[config.mk]
export PLATFORM = ihp-sg13g2
export DESIGN_NAME = burst_memory_interface_flat
export DESIGN_NICKNAME = d
export VERILOG_FILES = /design/src/rtl/memory_interface_pkg.sv /design/src/rtl/burst_memory_interface_if.sv /design/src/rtl/rd_valid_pipe.sv /design/src/rtl/burst_memory_interface.sv /design/src/flat_wrapper.sv
export SDC_FILE = /design/constraint.sdc
export NUM_CORES = 1
export LEC_CHECK = 0
export ABC_AREA = 1
export BUFFER_PORTS_ARGS = -buffer_cell sg13g2_buf_2
export CORE_MARGIN = 20
export CORE_UTILIZATION = 45
export DETAILED_ROUTE_END_ITERATION = 8
export PLACE_DENSITY = 0.69
export SLEW_MARGIN = 20
export SYNTH_ARGS = -nofsm -noshare
export SYNTH_HDL_FRONTEND = slang
export SYNTH_SLANG_ARGS = --single-unit
[constraint.sdc]
create_clock -name clock -period 2.8 [get_ports clock]
set_clock_uncertainty 0.05 [all_clocks]
set_input_delay 0.14 -clock clock [delete_from_list [all_inputs] [get_ports clock]]
set_output_delay 0.14 -clock clock [all_outputs]
set_load 0.02 [all_outputs]
[src/rtl/memory_interface_pkg.sv]
// Shared FSM state encoding and CSR register map for the burst memory interface.
package memory_interface_pkg;

  typedef enum logic [1:0] {
    StIdle    = 2'd0,
    StRdBurst = 2'd1,
    StWrBurst = 2'd2
  } state_e;

  localparam logic [1:0] CsrCtrl    = 2'd0;
  localparam logic [1:0] CsrStatus  = 2'd1;
  localparam logic [1:0] CsrRdBeats = 2'd2;
  localparam logic [1:0] CsrWrBeats = 2'd3;

endpackage

[src/rtl/burst_memory_interface_if.sv]
// Avalon-MM burst data port between a bus master and the burst memory interface.
interface burst_memory_interface_if #(
  parameter int unsigned DATA_W  = 32,
  parameter int unsigned ADDR_W  = 19,
  parameter int unsigned BURST_W = 4
);
  logic [ADDR_W-1:0]   addr;
  logic                read;
  logic                write;
  logic [DATA_W-1:0]   writedata;
  logic [DATA_W/8-1:0] byteenable;
  logic [BURST_W-1:0]  burstcount;
  logic [DATA_W-1:0]   readdata;
  logic                waitrequest;
  logic                readdatavalid;

  modport master (
    output addr, read, write, writedata, byteenable, burstcount,
    input  readdata, waitrequest, readdatavalid
  );

  modport slave (
    input  addr, read, write, writedata, byteenable, burstcount,
    output readdata, waitrequest, readdatavalid
  );
endinterface

[src/rtl/rd_valid_pipe.sv]
// Shift register tracking issued read beats until their SRAM data returns.
module rd_valid_pipe #(
  parameter int unsigned Depth = 2
) (
  input  logic clk_i,
  input  logic rst_ni,
  input  logic valid_i,
  output logic valid_o,
  output logic pending_o
);
  logic [Depth-1:0] pipe_q;

  always_ff @(posedge clk_i or negedge rst_ni) begin
    if (!rst_ni) begin
      pipe_q <= '0;
    end else begin
      pipe_q[0] <= valid_i;
      for (int unsigned i = 1; i < Depth; i++) begin
        pipe_q[i] <= pipe_q[i-1];
      end
    end
  end

  assign valid_o   = pipe_q[Depth-1];
  assign pending_o = |pipe_q;
endmodule

[src/rtl/burst_memory_interface.sv]
// Avalon-MM burst slave in front of a fixed-latency synchronous SRAM, with a small CSR block.
module burst_memory_interface
  import memory_interface_pkg::*;
#(
  parameter int unsigned DATA_W  = 32,
  parameter int unsigned ADDR_W  = 19,
  parameter int unsigned BURST_W = 4,
  parameter int unsigned RD_LAT  = 2
) (
  input  logic                clock,
  input  logic                reset_n,
  burst_memory_interface_if.slave avmm_data,
  input  logic [1:0]          avmm_csr_addr,
  input  logic                avmm_csr_read,
  input  logic                avmm_csr_write,
  input  logic [31:0]         avmm_csr_writedata,
  output logic [31:0]         avmm_csr_readdata,
  output logic [ADDR_W-1:0]   mem_addr,
  output logic                mem_re,
  output logic                mem_we,
  output logic [DATA_W/8-1:0] mem_be,
  output logic [DATA_W-1:0]   mem_wdata,
  input  logic [DATA_W-1:0]   mem_rdata
);
  state_e              state_q;
  logic                live_q;
  logic                enable_q;
  logic                err_q;
  logic [31:0]         rdbeats_q;
  logic [31:0]         wrbeats_q;
  logic [31:0]         csr_rdata_q;
  logic [BURST_W-1:0]  cnt_q;
  logic [ADDR_W-1:0]   mem_addr_q;
  logic                mem_re_q;
  logic                mem_we_q;
  logic [DATA_W/8-1:0] mem_be_q;
  logic [DATA_W-1:0]   mem_wdata_q;

  logic        rd_valid;
  logic        rd_pending;
  logic        cmd_ok;
  logic        bc_zero;
  logic        busy;
  logic        err_set;
  logic        err_clr;
  logic [31:0] csr_mux;
  logic        unused_csr_wdata;

  // live_q holds waitrequest high until the first edge after reset release.
  assign cmd_ok  = (state_q == StIdle) && live_q && enable_q;
  assign bc_zero = (avmm_data.burstcount == '0);
  assign busy    = (state_q != StIdle) || mem_re_q || rd_pending;

  assign avmm_data.waitrequest   = !live_q || (state_q == StRdBurst) ||
                                   ((state_q == StIdle) && !enable_q);
  assign avmm_data.readdatavalid = rd_valid;
  assign avmm_data.readdata      = rd_valid ? mem_rdata : '0;

  assign mem_addr          = mem_addr_q;
  assign mem_re            = mem_re_q;
  assign mem_we            = mem_we_q;
  assign mem_be            = mem_be_q;
  assign mem_wdata         = mem_wdata_q;
  assign avmm_csr_readdata = csr_rdata_q;
  assign unused_csr_wdata  = ^avmm_csr_writedata[31:2];

  rd_valid_pipe #(
    .Depth(RD_LAT)
  ) u_rd_valid_pipe (
    .clk_i    (clock),
    .rst_ni   (reset_n),
    .valid_i  (mem_re_q),
    .valid_o  (rd_valid),
    .pending_o(rd_pending)
  );

  always_ff @(posedge clock or negedge reset_n) begin
    if (!reset_n) begin
      state_q     <= StIdle;
      live_q      <= 1'b0;
      cnt_q       <= '0;
      mem_addr_q  <= '0;
      mem_re_q    <= 1'b0;
      mem_we_q    <= 1'b0;
      mem_be_q    <= '0;
      mem_wdata_q <= '0;
    end else begin
      live_q   <= 1'b1;
      mem_re_q <= 1'b0;
      mem_we_q <= 1'b0;
      unique case (state_q)
        StIdle: begin
          // Read has priority over a simultaneous write; burstcount 0 accesses nothing.
          if (cmd_ok && avmm_data.read && !bc_zero) begin
            mem_re_q   <= 1'b1;
            mem_addr_q <= avmm_data.addr;
            cnt_q      <= avmm_data.burstcount - BURST_W'(1);
            if (avmm_data.burstcount != BURST_W'(1)) state_q <= StRdBurst;
          end else if (cmd_ok && avmm_data.write && !avmm_data.read && !bc_zero) begin
            mem_we_q    <= 1'b1;
            mem_addr_q  <= avmm_data.addr;
            mem_be_q    <= avmm_data.byteenable;
            mem_wdata_q <= avmm_data.writedata;
            cnt_q       <= avmm_data.burstcount - BURST_W'(1);
            if (avmm_data.burstcount != BURST_W'(1)) state_q <= StWrBurst;
          end
        end
        StRdBurst: begin
          mem_re_q   <= 1'b1;
          mem_addr_q <= mem_addr_q + ADDR_W'(1);
          cnt_q      <= cnt_q - BURST_W'(1);
          if (cnt_q == BURST_W'(1)) state_q <= StIdle;
        end
        StWrBurst: begin
          if (avmm_data.write) begin
            mem_we_q    <= 1'b1;
            mem_addr_q  <= mem_addr_q + ADDR_W'(1);
            mem_be_q    <= avmm_data.byteenable;
            mem_wdata_q <= avmm_data.writedata;
            cnt_q       <= cnt_q - BURST_W'(1);
            if (cnt_q == BURST_W'(1)) state_q <= StIdle;
          end
        end
        default: state_q <= StIdle;
      endcase
    end
  end

  always_comb begin
    err_set = 1'b0;
    if (cmd_ok && (avmm_data.read || avmm_data.write)) begin
      err_set = bc_zero || (avmm_data.read && avmm_data.write);
    end
    if ((state_q == StWrBurst) && avmm_data.read) err_set = 1'b1;
    err_clr = avmm_csr_write && (avmm_csr_addr == CsrStatus) && avmm_csr_writedata[1];
  end

  always_comb begin
    csr_mux = '0;
    unique case (avmm_csr_addr)
      CsrCtrl:    csr_mux = {31'd0, enable_q};
      CsrStatus:  csr_mux = {30'd0, err_q, busy};
      CsrRdBeats: csr_mux = rdbeats_q;
      CsrWrBeats: csr_mux = wrbeats_q;
      default:    csr_mux = '0;
    endcase
  end

  always_ff @(posedge clock or negedge reset_n) begin
    if (!reset_n) begin
      enable_q    <= 1'b1;
      err_q       <= 1'b0;
      rdbeats_q   <= '0;
      wrbeats_q   <= '0;
      csr_rdata_q <= '0;
    end else begin
      if (avmm_csr_write && (avmm_csr_addr == CsrCtrl)) enable_q <= avmm_csr_writedata[0];
      // A new error in the same cycle as the clear stays visible.
      err_q <= err_set || (err_q && !err_clr);
      if (avmm_csr_write && (avmm_csr_addr == CsrRdBeats)) rdbeats_q <= '0;
      else if (rd_valid)                                   rdbeats_q <= rdbeats_q + 32'd1;
      if (avmm_csr_write && (avmm_csr_addr == CsrWrBeats)) wrbeats_q <= '0;
      else if (mem_we_q)                                   wrbeats_q <= wrbeats_q + 32'd1;
      if (avmm_csr_read) csr_rdata_q <= csr_mux;
    end
  end
endmodule

[src/flat_wrapper.sv]
// flat-port wrapper written by rule: the top's interface ports become plain ports
module burst_memory_interface_flat import memory_interface_pkg::*;
#(
  parameter int unsigned DATA_W  = 32,
  parameter int unsigned ADDR_W  = 19,
  parameter int unsigned BURST_W = 4,
  parameter int unsigned RD_LAT  = 2
)
  (clock, reset_n, avmm_csr_addr, avmm_csr_read, avmm_csr_write, avmm_csr_writedata, avmm_csr_readdata, mem_addr, mem_re, mem_we, mem_be, mem_wdata, mem_rdata, avmm_data_addr, avmm_data_read, avmm_data_write, avmm_data_writedata, avmm_data_byteenable, avmm_data_burstcount, avmm_data_readdata, avmm_data_waitrequest, avmm_data_readdatavalid);
  burst_memory_interface_if #(.DATA_W(DATA_W), .ADDR_W(ADDR_W), .BURST_W(BURST_W)) avmm_data_i ();
  input  logic clock;
  input  logic reset_n;
  input  logic [1:0] avmm_csr_addr;
  input  logic avmm_csr_read;
  input  logic avmm_csr_write;
  input  logic [31:0] avmm_csr_writedata;
  output logic [31:0] avmm_csr_readdata;
  output logic [ADDR_W-1:0] mem_addr;
  output logic mem_re;
  output logic mem_we;
  output logic [DATA_W/8-1:0] mem_be;
  output logic [DATA_W-1:0] mem_wdata;
  input  logic [DATA_W-1:0] mem_rdata;
  input wire logic [$bits(avmm_data_i.addr)-1:0] avmm_data_addr;
  input wire logic [$bits(avmm_data_i.read)-1:0] avmm_data_read;
  input wire logic [$bits(avmm_data_i.write)-1:0] avmm_data_write;
  input wire logic [$bits(avmm_data_i.writedata)-1:0] avmm_data_writedata;
  input wire logic [$bits(avmm_data_i.byteenable)-1:0] avmm_data_byteenable;
  input wire logic [$bits(avmm_data_i.burstcount)-1:0] avmm_data_burstcount;
  output wire logic [$bits(avmm_data_i.readdata)-1:0] avmm_data_readdata;
  output wire logic [$bits(avmm_data_i.waitrequest)-1:0] avmm_data_waitrequest;
  output wire logic [$bits(avmm_data_i.readdatavalid)-1:0] avmm_data_readdatavalid;
  assign avmm_data_i.addr = avmm_data_addr;
  assign avmm_data_i.read = avmm_data_read;
  assign avmm_data_i.write = avmm_data_write;
  assign avmm_data_i.writedata = avmm_data_writedata;
  assign avmm_data_i.byteenable = avmm_data_byteenable;
  assign avmm_data_i.burstcount = avmm_data_burstcount;
  assign avmm_data_readdata = avmm_data_i.readdata;
  assign avmm_data_waitrequest = avmm_data_i.waitrequest;
  assign avmm_data_readdatavalid = avmm_data_i.readdatavalid;
  burst_memory_interface #(.DATA_W(DATA_W), .ADDR_W(ADDR_W), .BURST_W(BURST_W), .RD_LAT(RD_LAT)) u_core (.clock(clock), .reset_n(reset_n), .avmm_data(avmm_data_i), .avmm_csr_addr(avmm_csr_addr), .avmm_csr_read(avmm_csr_read), .avmm_csr_write(avmm_csr_write), .avmm_csr_writedata(avmm_csr_writedata), .avmm_csr_readdata(avmm_csr_readdata), .mem_addr(mem_addr), .mem_re(mem_re), .mem_we(mem_we), .mem_be(mem_be), .mem_wdata(mem_wdata), .mem_rdata(mem_rdata));
endmodule
==> metrics.csv, run 1 <==
metric,value,unit
clk_pin_slew,0.03,ns
ys_seq_area_share,56.8,%
drv_cap,0,
grt_start_max_net_pins,17,
worstSetupEndpointType,flop,
ant_nets,0,
fanout_violations,1,
synth_cells,876,
cellPowerDensity,464,mW/mm^2
relSlewSlack,85.6,%
place_hpwl,24300,um
die_x,217,um
r2r_slack,0.39,ns
drive_gt1_share,22.5,%
drc,0,
tns,0,ns
synth_nets,1007,
fp-row-count,46,
worstSetupPathType,flop to flop,
antenna_found_initial,0,
worstHoldStart,avmm_data_addr[15],
final_area,0.0190,sq mm
cts_root_buf,buf_8,
slew_violations,0,
gp_congestion,0.619,
cp.buffers_inverters,1,
status,"finished, violations left",
grt_pass1_wl,51000,um
ys.flop_type,dfrbpq_1,
postCtsSetupRepairBufs,0,
finish.net_count,1387,
drt-pass1-iter-count,4,
p_leak,0.887,uW
worst_pin_slew,0.360,ns
violations,max-fanout violations,
h-tree-depth,5,
start_util,46.0,%
clk_latency,0.37,ns
dieArea,0.0473,sq mm
rsz0062_at_grt,no,
r2r_end,u_core.rdbeats_q[31],
path_cells,"nand2_2, inv_4, nand4_1, nor3_2, nand4_1, nor3_2, nand4_1, nor3_2, nand3_1, nor3_2, nand2_2, nand2b_2, nor2b_2",
syn_area_per_cell,16.2,sq um
critPathMaxFanout,5,
track_usage,9.19,%
critical_path.top_delay_family,simple AND/OR/NAND/NOR gates,
cp.depth,13,
grt-ovfl-total,0,
syn_to_final_growth,34.5,%
dpl_cell_area,0.0165,sq mm
rr_worst_depth,13,
cp_data_arrival_time,2.61,ns
cpMostUsedCell,nor3_2,
vdd_drop_max,9.43,mV
cpPeakStageDelay,0.26,ns
grt_pass1_vias,7556,
synthDistinctLibCells,27,
io_buffers,223,
yosys_warnings,1,
hold_viol_final,0,
core_area,0.0308,sq mm
num_antenna_cells,0,
fmax,0.415,GHz
io-pin-count,254,
min_period,2.41,ns
synth-seq-cells,164,
die_h,217,um
holdPathEnd,u_core.mem_addr[15],
r2r_start,u_core.u_rd_valid_pipe.pipe_q[1],
cts_tree,built,
clk_path_buf_depth,3,
slowest_stage,nand4_1,
wl,32900,um
crit_required,3.00,ns
via_per_inst,5.79,
cts_buffers,49,
wl_per_cell,26.2,um
start_kind,flop,
taps,0,
hold_depth,4,
setup_viol,0,
post-route-period-util,86.1,%
drtIter0Drc,313,
hp-class,input pin to flop,
synth_area,0.0142,sq mm
clkSinkCount,164,
via_count,7282,
## per-stage QoR
step	worst slack (ns)	total power [uW]	cells	utilization (%)	hold slack, ns
finish	0.389	8830	1258	61.8	0.0263
global route	0.0735	9200	1258	61.8	0.0137
CTS	0.403	8800	1258	61.8	0.00210
detailed placement	0.443	6270	1142	53.6	0.155
global placement	0.507	6230	1142	53.6	0.151
floorplan	0.721	5430	876	-	0.144
## kinds of logic after synthesis
kind of cell    after synthesis  synth area share (%)
mux                          37                  4.74
compound gates              156                  10.7
flops                       164                  56.8
buf+inv                     162                  6.70
simple gates                348                  20.2
xor+xnor                      8                 0.820
other cells                   1                0.0513
## power by group
group	switching, uW	internal, uW
combinational	1250	898
sequential	262	3960
clock	763	1700
total	2280	6560
## worst max-delay path by stage
| stage | from | endpoint | slack [ns] |
|---|---|---|---|
| 2_1_floorplan | u_core.u_rd_valid_pipe.pipe_q[1] | u_core.rdbeats_q[31] | 0.72 |
| 5_1_grt | u_core.mem_addr[0] | u_core.mem_addr[18] | 0.07 |
| 4_1_cts | u_core.u_rd_valid_pipe.pipe_q[1] | u_core.rdbeats_q[31] | 0.40 |
| 6_report | u_core.u_rd_valid_pipe.pipe_q[1] | u_core.rdbeats_q[31] | 0.39 |
| 3_3_place_gp | u_core.u_rd_valid_pipe.pipe_q[1] | u_core.rdbeats_q[31] | 0.51 |
| 3_5_place_dp | u_core.u_rd_valid_pipe.pipe_q[1] | u_core.rdbeats_q[31] | 0.44 |
## synth_stat cells (all sizes together), types with 6 or more instances
master  instances  area, sq um
nor3           70          664
o21ai          45          408
a21oi          63          572
buf            34          247
a21o            6         76.2
nand2          89          657
nor2          128          929
and2            7         63.5
xnor2           8          116
nor4            6         65.3
mux2           37          671
nand3          14          127
inv           128          702
nand4          12          131
dfrbpq        164         8030
nor2b          17          161
a22oi          40          434
## sequential cells by signal, summed over array words and instances (netlist names)
signal                         count
u_core.mem_we                      1
u_core.wrbeats_q                  32
u_core.state_q                     2
u_core.mem_wdata                  32
u_core.err_q                       1
u_core.u_rd_valid_pipe.pipe_q      2
u_core.avmm_csr_readdata          32
u_core.cnt_q                       4
u_core.live_q                      1
u_core.mem_be                      4
u_core.mem_addr                   19
u_core.rdbeats_q                  32
u_core.enable_q                    1
u_core.mem_re                      1
## area by class of cell
| class | instances | area [sq um] |
|---|---|---|
| Sequential cell | 164 | 8030 |
| Clock inverter | 4 | 21.8 |
| Fill cell | 1507 | 11800 |
| Clock buffer | 49 | 1500 |
| Inverter | 128 | 702 |
| Tie cell | 1 | 7.26 |
| Multi-Input combinational cell | 549 | 5170 |
| Timing Repair Buffer | 363 | 3610 |
## tightest hold or removal path, delay by kind of cell
| kind | cells | cell delay, ns |
|---|---|---|
| compound gates | 3 | 0.19 |
| buf+inv | 1 | 0.05 |
## repair_timing
action	4_1_cts	5_1_grt
hold buffers	63	0
endpoints found under the hold margin	63	0
gates resized for setup	0	0
endpoints found under the setup margin	0	0
## per-layer routing
metal / global-route usage [%] / vias to the layer above / wire length, um
Metal4: 0.0649 / 0 / 587
Metal3: 15.6 / 131 / 16000
Metal1: - / 3798 / -
Metal5: 0 / - / 0
Metal2: 21.8 / 3353 / 16300
## placed cells by master, fill, tap and decap left out, types with 4 or more instances in the layout
cell             n
buf_2          223
dfrbpq_1       164
inv_1          131
nor2_1         128
nand2_1         86
buf_1           77
nor3_1          66
a21oi_1         63
dlygate4sd3_1   63
o21ai_1         45
a22oi_1         40
mux2_1          37
buf_8           33
buf_16          16
nor2b_1         15
nand3_1         14
nand4_1         12
xnor2_1          8
and2_1           7
nor4_1           6
a21o_1           6
nor3_2           4
Power figures use the tool's default switching activity.
==> run 2: changes to the inputs <==
HOLD_SLACK_MARGIN = 0.06   (was not set)
==> run 2 against run 1 <==
Effect of this change:
- the run still ends with max-fanout violations unresolved
- design area up 0.34%
- critical path type unchanged
- sequential share of layout area down 0.14 points
- register-to-register slack about the same
- combinational power about the same
- critical endpoint unchanged
- utilization up 0.21 points
- die area unchanged
- final cell count up 0.32%
- sequential power about the same
- worst hold slack better by 0.059 ns
- clock-buffer cell count unchanged
- critical path depth unchanged
==> metrics.csv, run 2 (same netlist as run 1, synthesis figures left out) <==
metric,value,unit,change
critPathMaxFanout,5,,unchanged
core_area,0.0308,sq mm,unchanged
fanout_violations,1,,unchanged
antenna_found_initial,0,,unchanged
drv_cap,0,,unchanged
io_buffers,223,,unchanged
h-tree-depth,5,,unchanged
gp_congestion,0.619,,unchanged
wl,32700,um,was 32900 um
final_cell_mix,"223 x buf_2, 164 x dfrbpq_1, 131 x inv_1",,unchanged
taps,0,,unchanged
utilization,62.1,%,was 61.8%
clkSinkCount,164,,unchanged
hp-class,input pin to flop,,unchanged
cts_root_buf,buf_8,,unchanged
crit_required,3.00,ns,about the same
slowest_stage,nand4_1,,unchanged
fin_total_pwr,8830,uW,about the same
violations,max-fanout violations,,unchanged
grt-ovfl-total,0,,unchanged
ant_nets,0,,unchanged
drc,0,,unchanged
cellPowerDensity,462,mW/mm^2,was 464 mW/mm^2
grt_start_max_net_pins,17,,unchanged
rsz0062_at_grt,no,,unchanged
worstSetupEndpointType,flop,,unchanged
relSlewSlack,86.3,%,was 85.6%
postCtsSetupRepairBufs,0,,unchanged
vdd_drop_max,10.1,mV,was 9.43 mV
post-route-period-util,85.7,%,was 86.1%
start_kind,flop,,unchanged
place_hpwl,24300,um,unchanged
hold_viol_final,0,,unchanged
num_antenna_cells,0,,unchanged
clk_latency,0.37,ns,about the same
via_count,7270,,was 7282
start_util,46.0,%,unchanged
io-pin-count,254,,unchanged
wl_per_cell,25.9,um,was 26.2 um
cpMostUsedCell,nor3_2,,unchanged
fp-row-count,46,,unchanged
worstSetupPathType,flop to flop,,unchanged
grt_pass1_vias,7573,,was 7556
holdBufCountCts,67,,was 63
drtIter0Drc,324,,was 313
cp_data_arrival_time,2.60,ns,was 2.61 ns
clk_pin_slew,0.03,ns,about the same
path_cells,"nand2_2, inv_4, nand4_1, nor3_2, nand4_1, nor3_2, nand4_1, nor3_2, nand3_1, nor3_2, nand2_2, nand2b_2, nor2b_2",,unchanged
critical_path.top_delay_family,simple AND/OR/NAND/NOR gates,,unchanged
ctsResizeCount,0,,unchanged
min_period,2.40,ns,was 2.41 ns
cp.buffers_inverters,1,,unchanged
track_usage,9.11,%,was 9.19%
cts_buffers,49,,unchanged
status,"finished, violations left",,unchanged
drive_gt1_share,22.4,%,was 22.5%
clk_path_buf_depth,3,,unchanged
syn_to_final_growth,35.0,%,was 34.5%
setup_viol,0,,unchanged
holdWs,0.0853,ns,was 0.0263 ns
grt_pass1_wl,50600,um,was 51000 um
layout_commonest_cell,buf_2,,unchanged
dieArea,0.0473,sq mm,unchanged
drt-pass1-iter-count,5,,was 4
die_x,217,um,unchanged
cts_tree,built,,unchanged
tns,0,ns,unchanged
slew_violations,0,,unchanged
cpPeakStageDelay,0.26,ns,about the same
via_per_inst,5.76,,was 5.79
p_leak,0.887,uW,about the same
worst_pin_slew,0.343,ns,was 0.360 ns
fmax,0.417,GHz,was 0.415 GHz
die_h,217,um,unchanged
finish.net_count,1391,,was 1387
run 2: cell types whose count changed in the layout (fill, tap and decap cells not counted), sizes merged:
cell / change
dlygate4sd3: +4
run 2: worst paths after layout:
| check | slack, ns | cells after the start | endpoint | startpoint |
|---|---|---|---|---|
| min in group asynchronous | 0.33 | 2 | u_core.mem_wdata[19] | reset_n |
| worst min register to register | 0.15 | 0 | u_core.u_rd_valid_pipe.pipe_q[1] | u_core.u_rd_valid_pipe.pipe_q[0] |
| worst min-delay path | 0.09 | 4 | u_core.avmm_csr_readdata[0] | avmm_csr_addr[0] |
| worst max-delay path | 0.40 | 13 | u_core.rdbeats_q[31] | u_core.u_rd_valid_pipe.pipe_q[1] |
| max in group asynchronous | 1.57 | 6 | u_core.avmm_csr_readdata[22] | reset_n |
| worst max register to register | 0.40 | 13 | u_core.rdbeats_q[31] | u_core.u_rd_valid_pipe.pipe_q[1] |
run 2: per-stage QoR:
| stage | worst slack (ns) | instance area, sq um | instances |
|---|---|---|---|
| 6_report | 0.400 | 19100 | 1262 |
| 5_1_grt | 0.111 | 19100 | 1262 |
| 4_1_cts | 0.403 | 19100 | 1262 |
| 3_5_place_dp | 0.443 | 16500 | 1142 |
| 3_3_place_gp | 0.507 | 16500 | 1142 |
| 2_1_floorplan | 0.721 | 14200 | 876 |
run 2: cell type report:
cell class,count,area (sq um)
Fill cell,1491,11700
Sequential cell,164,8030
Multi-Input combinational cell,549,5170
Timing Repair Buffer,367,3680
Clock buffer,49,1500
Inverter,128,702
Clock inverter,4,21.8
Tie cell,1,7.26
run 2: tightest hold or removal path, cell delays in order:
cell	delay (ns)
buf_2	0.07
nor3_1	0.09
nor4_1	0.09
a21oi_1	0.06
run 2: power by group:
part	switching [uW]	internal (uW)
registers	261	3960
logic	1250	901
clock network	763	1700
run 2: metal layers:
layer   vias to the layer above  routed length [um]  global-route usage, %
Metal3                      138               15900                   15.5
Metal5                        -                   0                      0
Metal1                     3803                   -                      -
Metal2                     3329               15900                   21.5
Metal4                        0                 822                 0.0464
==> run 3: changes to the inputs <==
--- a/config.mk
+++ b/config.mk
@@ -7,10 +7,10 @@
 export LEC_CHECK = 0
 export ABC_AREA = 1
-export BUFFER_PORTS_ARGS = -buffer_cell sg13g2_buf_2
 export CORE_MARGIN = 20
 export CORE_UTILIZATION = 45
 export DETAILED_ROUTE_END_ITERATION = 8
+export DONT_BUFFER_PORTS = 1
 export HOLD_SLACK_MARGIN = 0.06
-export PLACE_DENSITY = 0.69
+export PLACE_DENSITY = 0.59
 export SLEW_MARGIN = 20
 export SYNTH_ARGS = -nofsm -noshare
==> constraint.sdc (replaced) <==
create_clock -name clock -period 2.8 [get_ports clock]
set_clock_uncertainty 0.05 [all_clocks]
set_input_delay 0.28 -clock clock [delete_from_list [all_inputs] [get_ports clock]]
set_output_delay 0.28 -clock clock [all_outputs]
set_load 0.02 [all_outputs]
==> run 3 against run 2 <==
Effect of this change:
- the run ends with negative hold slack, max-fanout violations unresolved
- global-route usage decreased by 0.52 points
- sequential cell count unchanged
- routed wire length decreased by 3.7%
- die area unchanged
- combinational power decreased by 35%
- power decreased by 4.9%
- largest power group unchanged
==> metrics.csv, run 3 (same netlist as run 1, synthesis figures left out) <==
metric,value,unit,change
status,"finished, violations left",,unchanged
violations,"negative hold slack, max-fanout violations",,was max-fanout violations
taps,0,,unchanged
grt_start_max_net_pins,147,,was 17
grt_pass1_wl,47100,um,was 50600 um
wl,31500,um,was 32700 um
die_x,217,um,unchanged
cts_buffers,49,,unchanged
fp-row-count,46,,unchanged
drc,0,,unchanged
fanout_violations,1,,unchanged
rr_worst_depth,13,,unchanged
layout_commonest_cell,dfrbpq_1,,was buf_2
critical_path.top_delay_family,simple AND/OR/NAND/NOR gates,,unchanged
die_h,217,um,unchanged
final_cell_mix,"164 x dfrbpq_1, 131 x inv_1, 126 x nor2_1",,"was 223 x buf_2, 164 x dfrbpq_1, 131 x inv_1"
cts_root_buf,buf_8,,unchanged
cellPowerDensity,499,mW/mm^2,was 462 mW/mm^2
drive_gt1_share,6.45,%,was 22.4%
h-tree-depth,5,,unchanged
track_usage,8.58,%,was 9.11%
worstSetupPathType,flop to flop,,unchanged
place_ws,0.363,ns,was 0.443 ns
cpMostUsedCell,nor3_2,,unchanged
start_kind,flop,,unchanged
hold_viol_final,1,,was 0
fmax,0.407,GHz,was 0.417 GHz
place_hpwl,22500,um,was 24300 um
start_util,46.0,%,unchanged
num_antenna_cells,0,,unchanged
drt-pass1-iter-count,4,,was 5
fin_total_pwr,8400,uW,was 8830 uW
post-route-period-util,87.8,%,was 85.7%
via_per_inst,6.36,,was 5.76
clk_latency,0.37,ns,about the same
setup_viol,0,,unchanged
critPathMaxFanout,4,,was 5
clk_path_buf_depth,3,,unchanged
worst_pin_slew,0.450,ns,was 0.343 ns
slew_violations,0,,unchanged
r2r_start,u_core.rdbeats_q[0],,was u_core.u_rd_valid_pipe.pipe_q[1]
grt-ovfl-total,0,,unchanged
r2r_end,u_core.rdbeats_q[31],,unchanged
io-pin-count,254,,unchanged
ant_nets,0,,unchanged
io_buffers,0,,was 223
min_period,2.46,ns,was 2.40 ns
path_cells,"nand2_2, inv_4, nand4_1, nor3_2, nand4_1, nor3_2, nand4_1, nor3_2, nand3_1, nor3_2, nand2_2, nand2b_2, nor2b_2",,unchanged
cp_data_arrival_time,2.66,ns,was 2.60 ns
syn_to_final_growth,18.9,%,was 35.0%
holdWs,-0.00488,ns,was 0.0853 ns
grt_pass1_vias,6531,,was 7573
relSlewSlack,82.0,%,was 86.3%
hp-class,input pin to asynchronous set/reset pin,,was input pin to flop
antenna_found_initial,0,,unchanged
worstSetupEndpointType,flop,,unchanged
cpPeakStageDelay,0.31,ns,was 0.26 ns
core_area,0.0308,sq mm,unchanged
drv_cap,0,,unchanged
final_area,0.0168,sq mm,was 0.0191 sq mm
tns,0,ns,unchanged
clkSinkCount,164,,unchanged
fin_ws,0.341,ns,was 0.400 ns
via_count,6408,,was 7270
slowest_stage,nand4_1,,unchanged
vdd_drop_max,6.83,mV,was 10.1 mV
p_leak,0.993,uW,was 0.887 uW
drtIter0Drc,367,,was 324
clk_pin_slew,0.03,ns,about the same
dieArea,0.0473,sq mm,unchanged
wl_per_cell,31.2,um,was 25.9 um
cp.buffers_inverters,1,,unchanged
crit_required,3.00,ns,about the same
finish.net_count,1136,,was 1391
gp_congestion,0.623,,was 0.619
dpl_cell_area,0.0142,sq mm,was 0.0165 sq mm
r2r_slack,0.34,ns,was 0.40 ns
rsz0062_at_grt,no,,unchanged
cts_tree,built,,unchanged
-- run 3: cell type report --
class	count	area [sq um]
Clock buffer	49	1500
Sequential cell	164	8030
Tie cell	1	7.26
Clock inverter	4	21.8
Fill cell	1629	14000
Inverter	128	702
Timing Repair Buffer	112	1390
Multi-Input combinational cell	549	5170
-- run 3: per-layer routing --
| metal | part of all wire (%) | vias up | routed length, um | GRT usage (%) |
|---|---|---|---|---|
| Metal1 | - | 3288 | - | - |
| Metal2 | 51 | 2993 | 16000 | 21.0 |
| Metal3 | 47 | 125 | 14800 | 14.0 |
| Metal4 | 2.2 | 2 | 692 | 0.0742 |
| Metal5 | 0.019 | - | 6 | 0 |
-- run 3: power by group --
part | internal [uW] | total (uW) | switching, uW
Clock | 1700 | 2460 | 759
Sequential | 3970 | 4560 | 593
Combinational | 598 | 1390 | 788
Total | 6260 | 8400 | 2140
-- run 3: how the worst max path moves through the flow --
| stage | depth (start not counted) | endpoint | start | slack (ns) |
|---|---|---|---|---|
| 2_1_floorplan | 13 | u_core.rdbeats_q[31] | u_core.u_rd_valid_pipe.pipe_q[1] | 0.72 |
| 3_3_place_gp | 20 | u_core.mem_addr[18] | u_core.mem_addr[0] | 0.48 |
| 3_5_place_dp | 13 | u_core.rdbeats_q[31] | u_core.rdbeats_q[0] | 0.36 |
| 4_1_cts | 13 | u_core.rdbeats_q[31] | u_core.rdbeats_q[0] | 0.36 |
| 5_1_grt | 20 | u_core.mem_addr[18] | u_core.mem_addr[1] | 0.04 |
| 6_report | 13 | u_core.rdbeats_q[31] | u_core.rdbeats_q[0] | 0.34 |
-- run 3: per-stage QoR --
| step | cells | utilization (%) |
|---|---|---|
| floorplan | 876 | - |
| global placement | 881 | 46.2 |
| detailed placement | 881 | 46.2 |
| CTS | 995 | 54.3 |
| global route | 1007 | 54.6 |
| finish | 1007 | 54.6 |
-- run 3: timing repair --
action | CTS | global route
setup buffers | 0 | 0
hold buffers | 61 | 0
resized for setup | 0 | 2
endpoints found under the hold margin | 99 | 0
setup endpoints to repair | 0 | 2
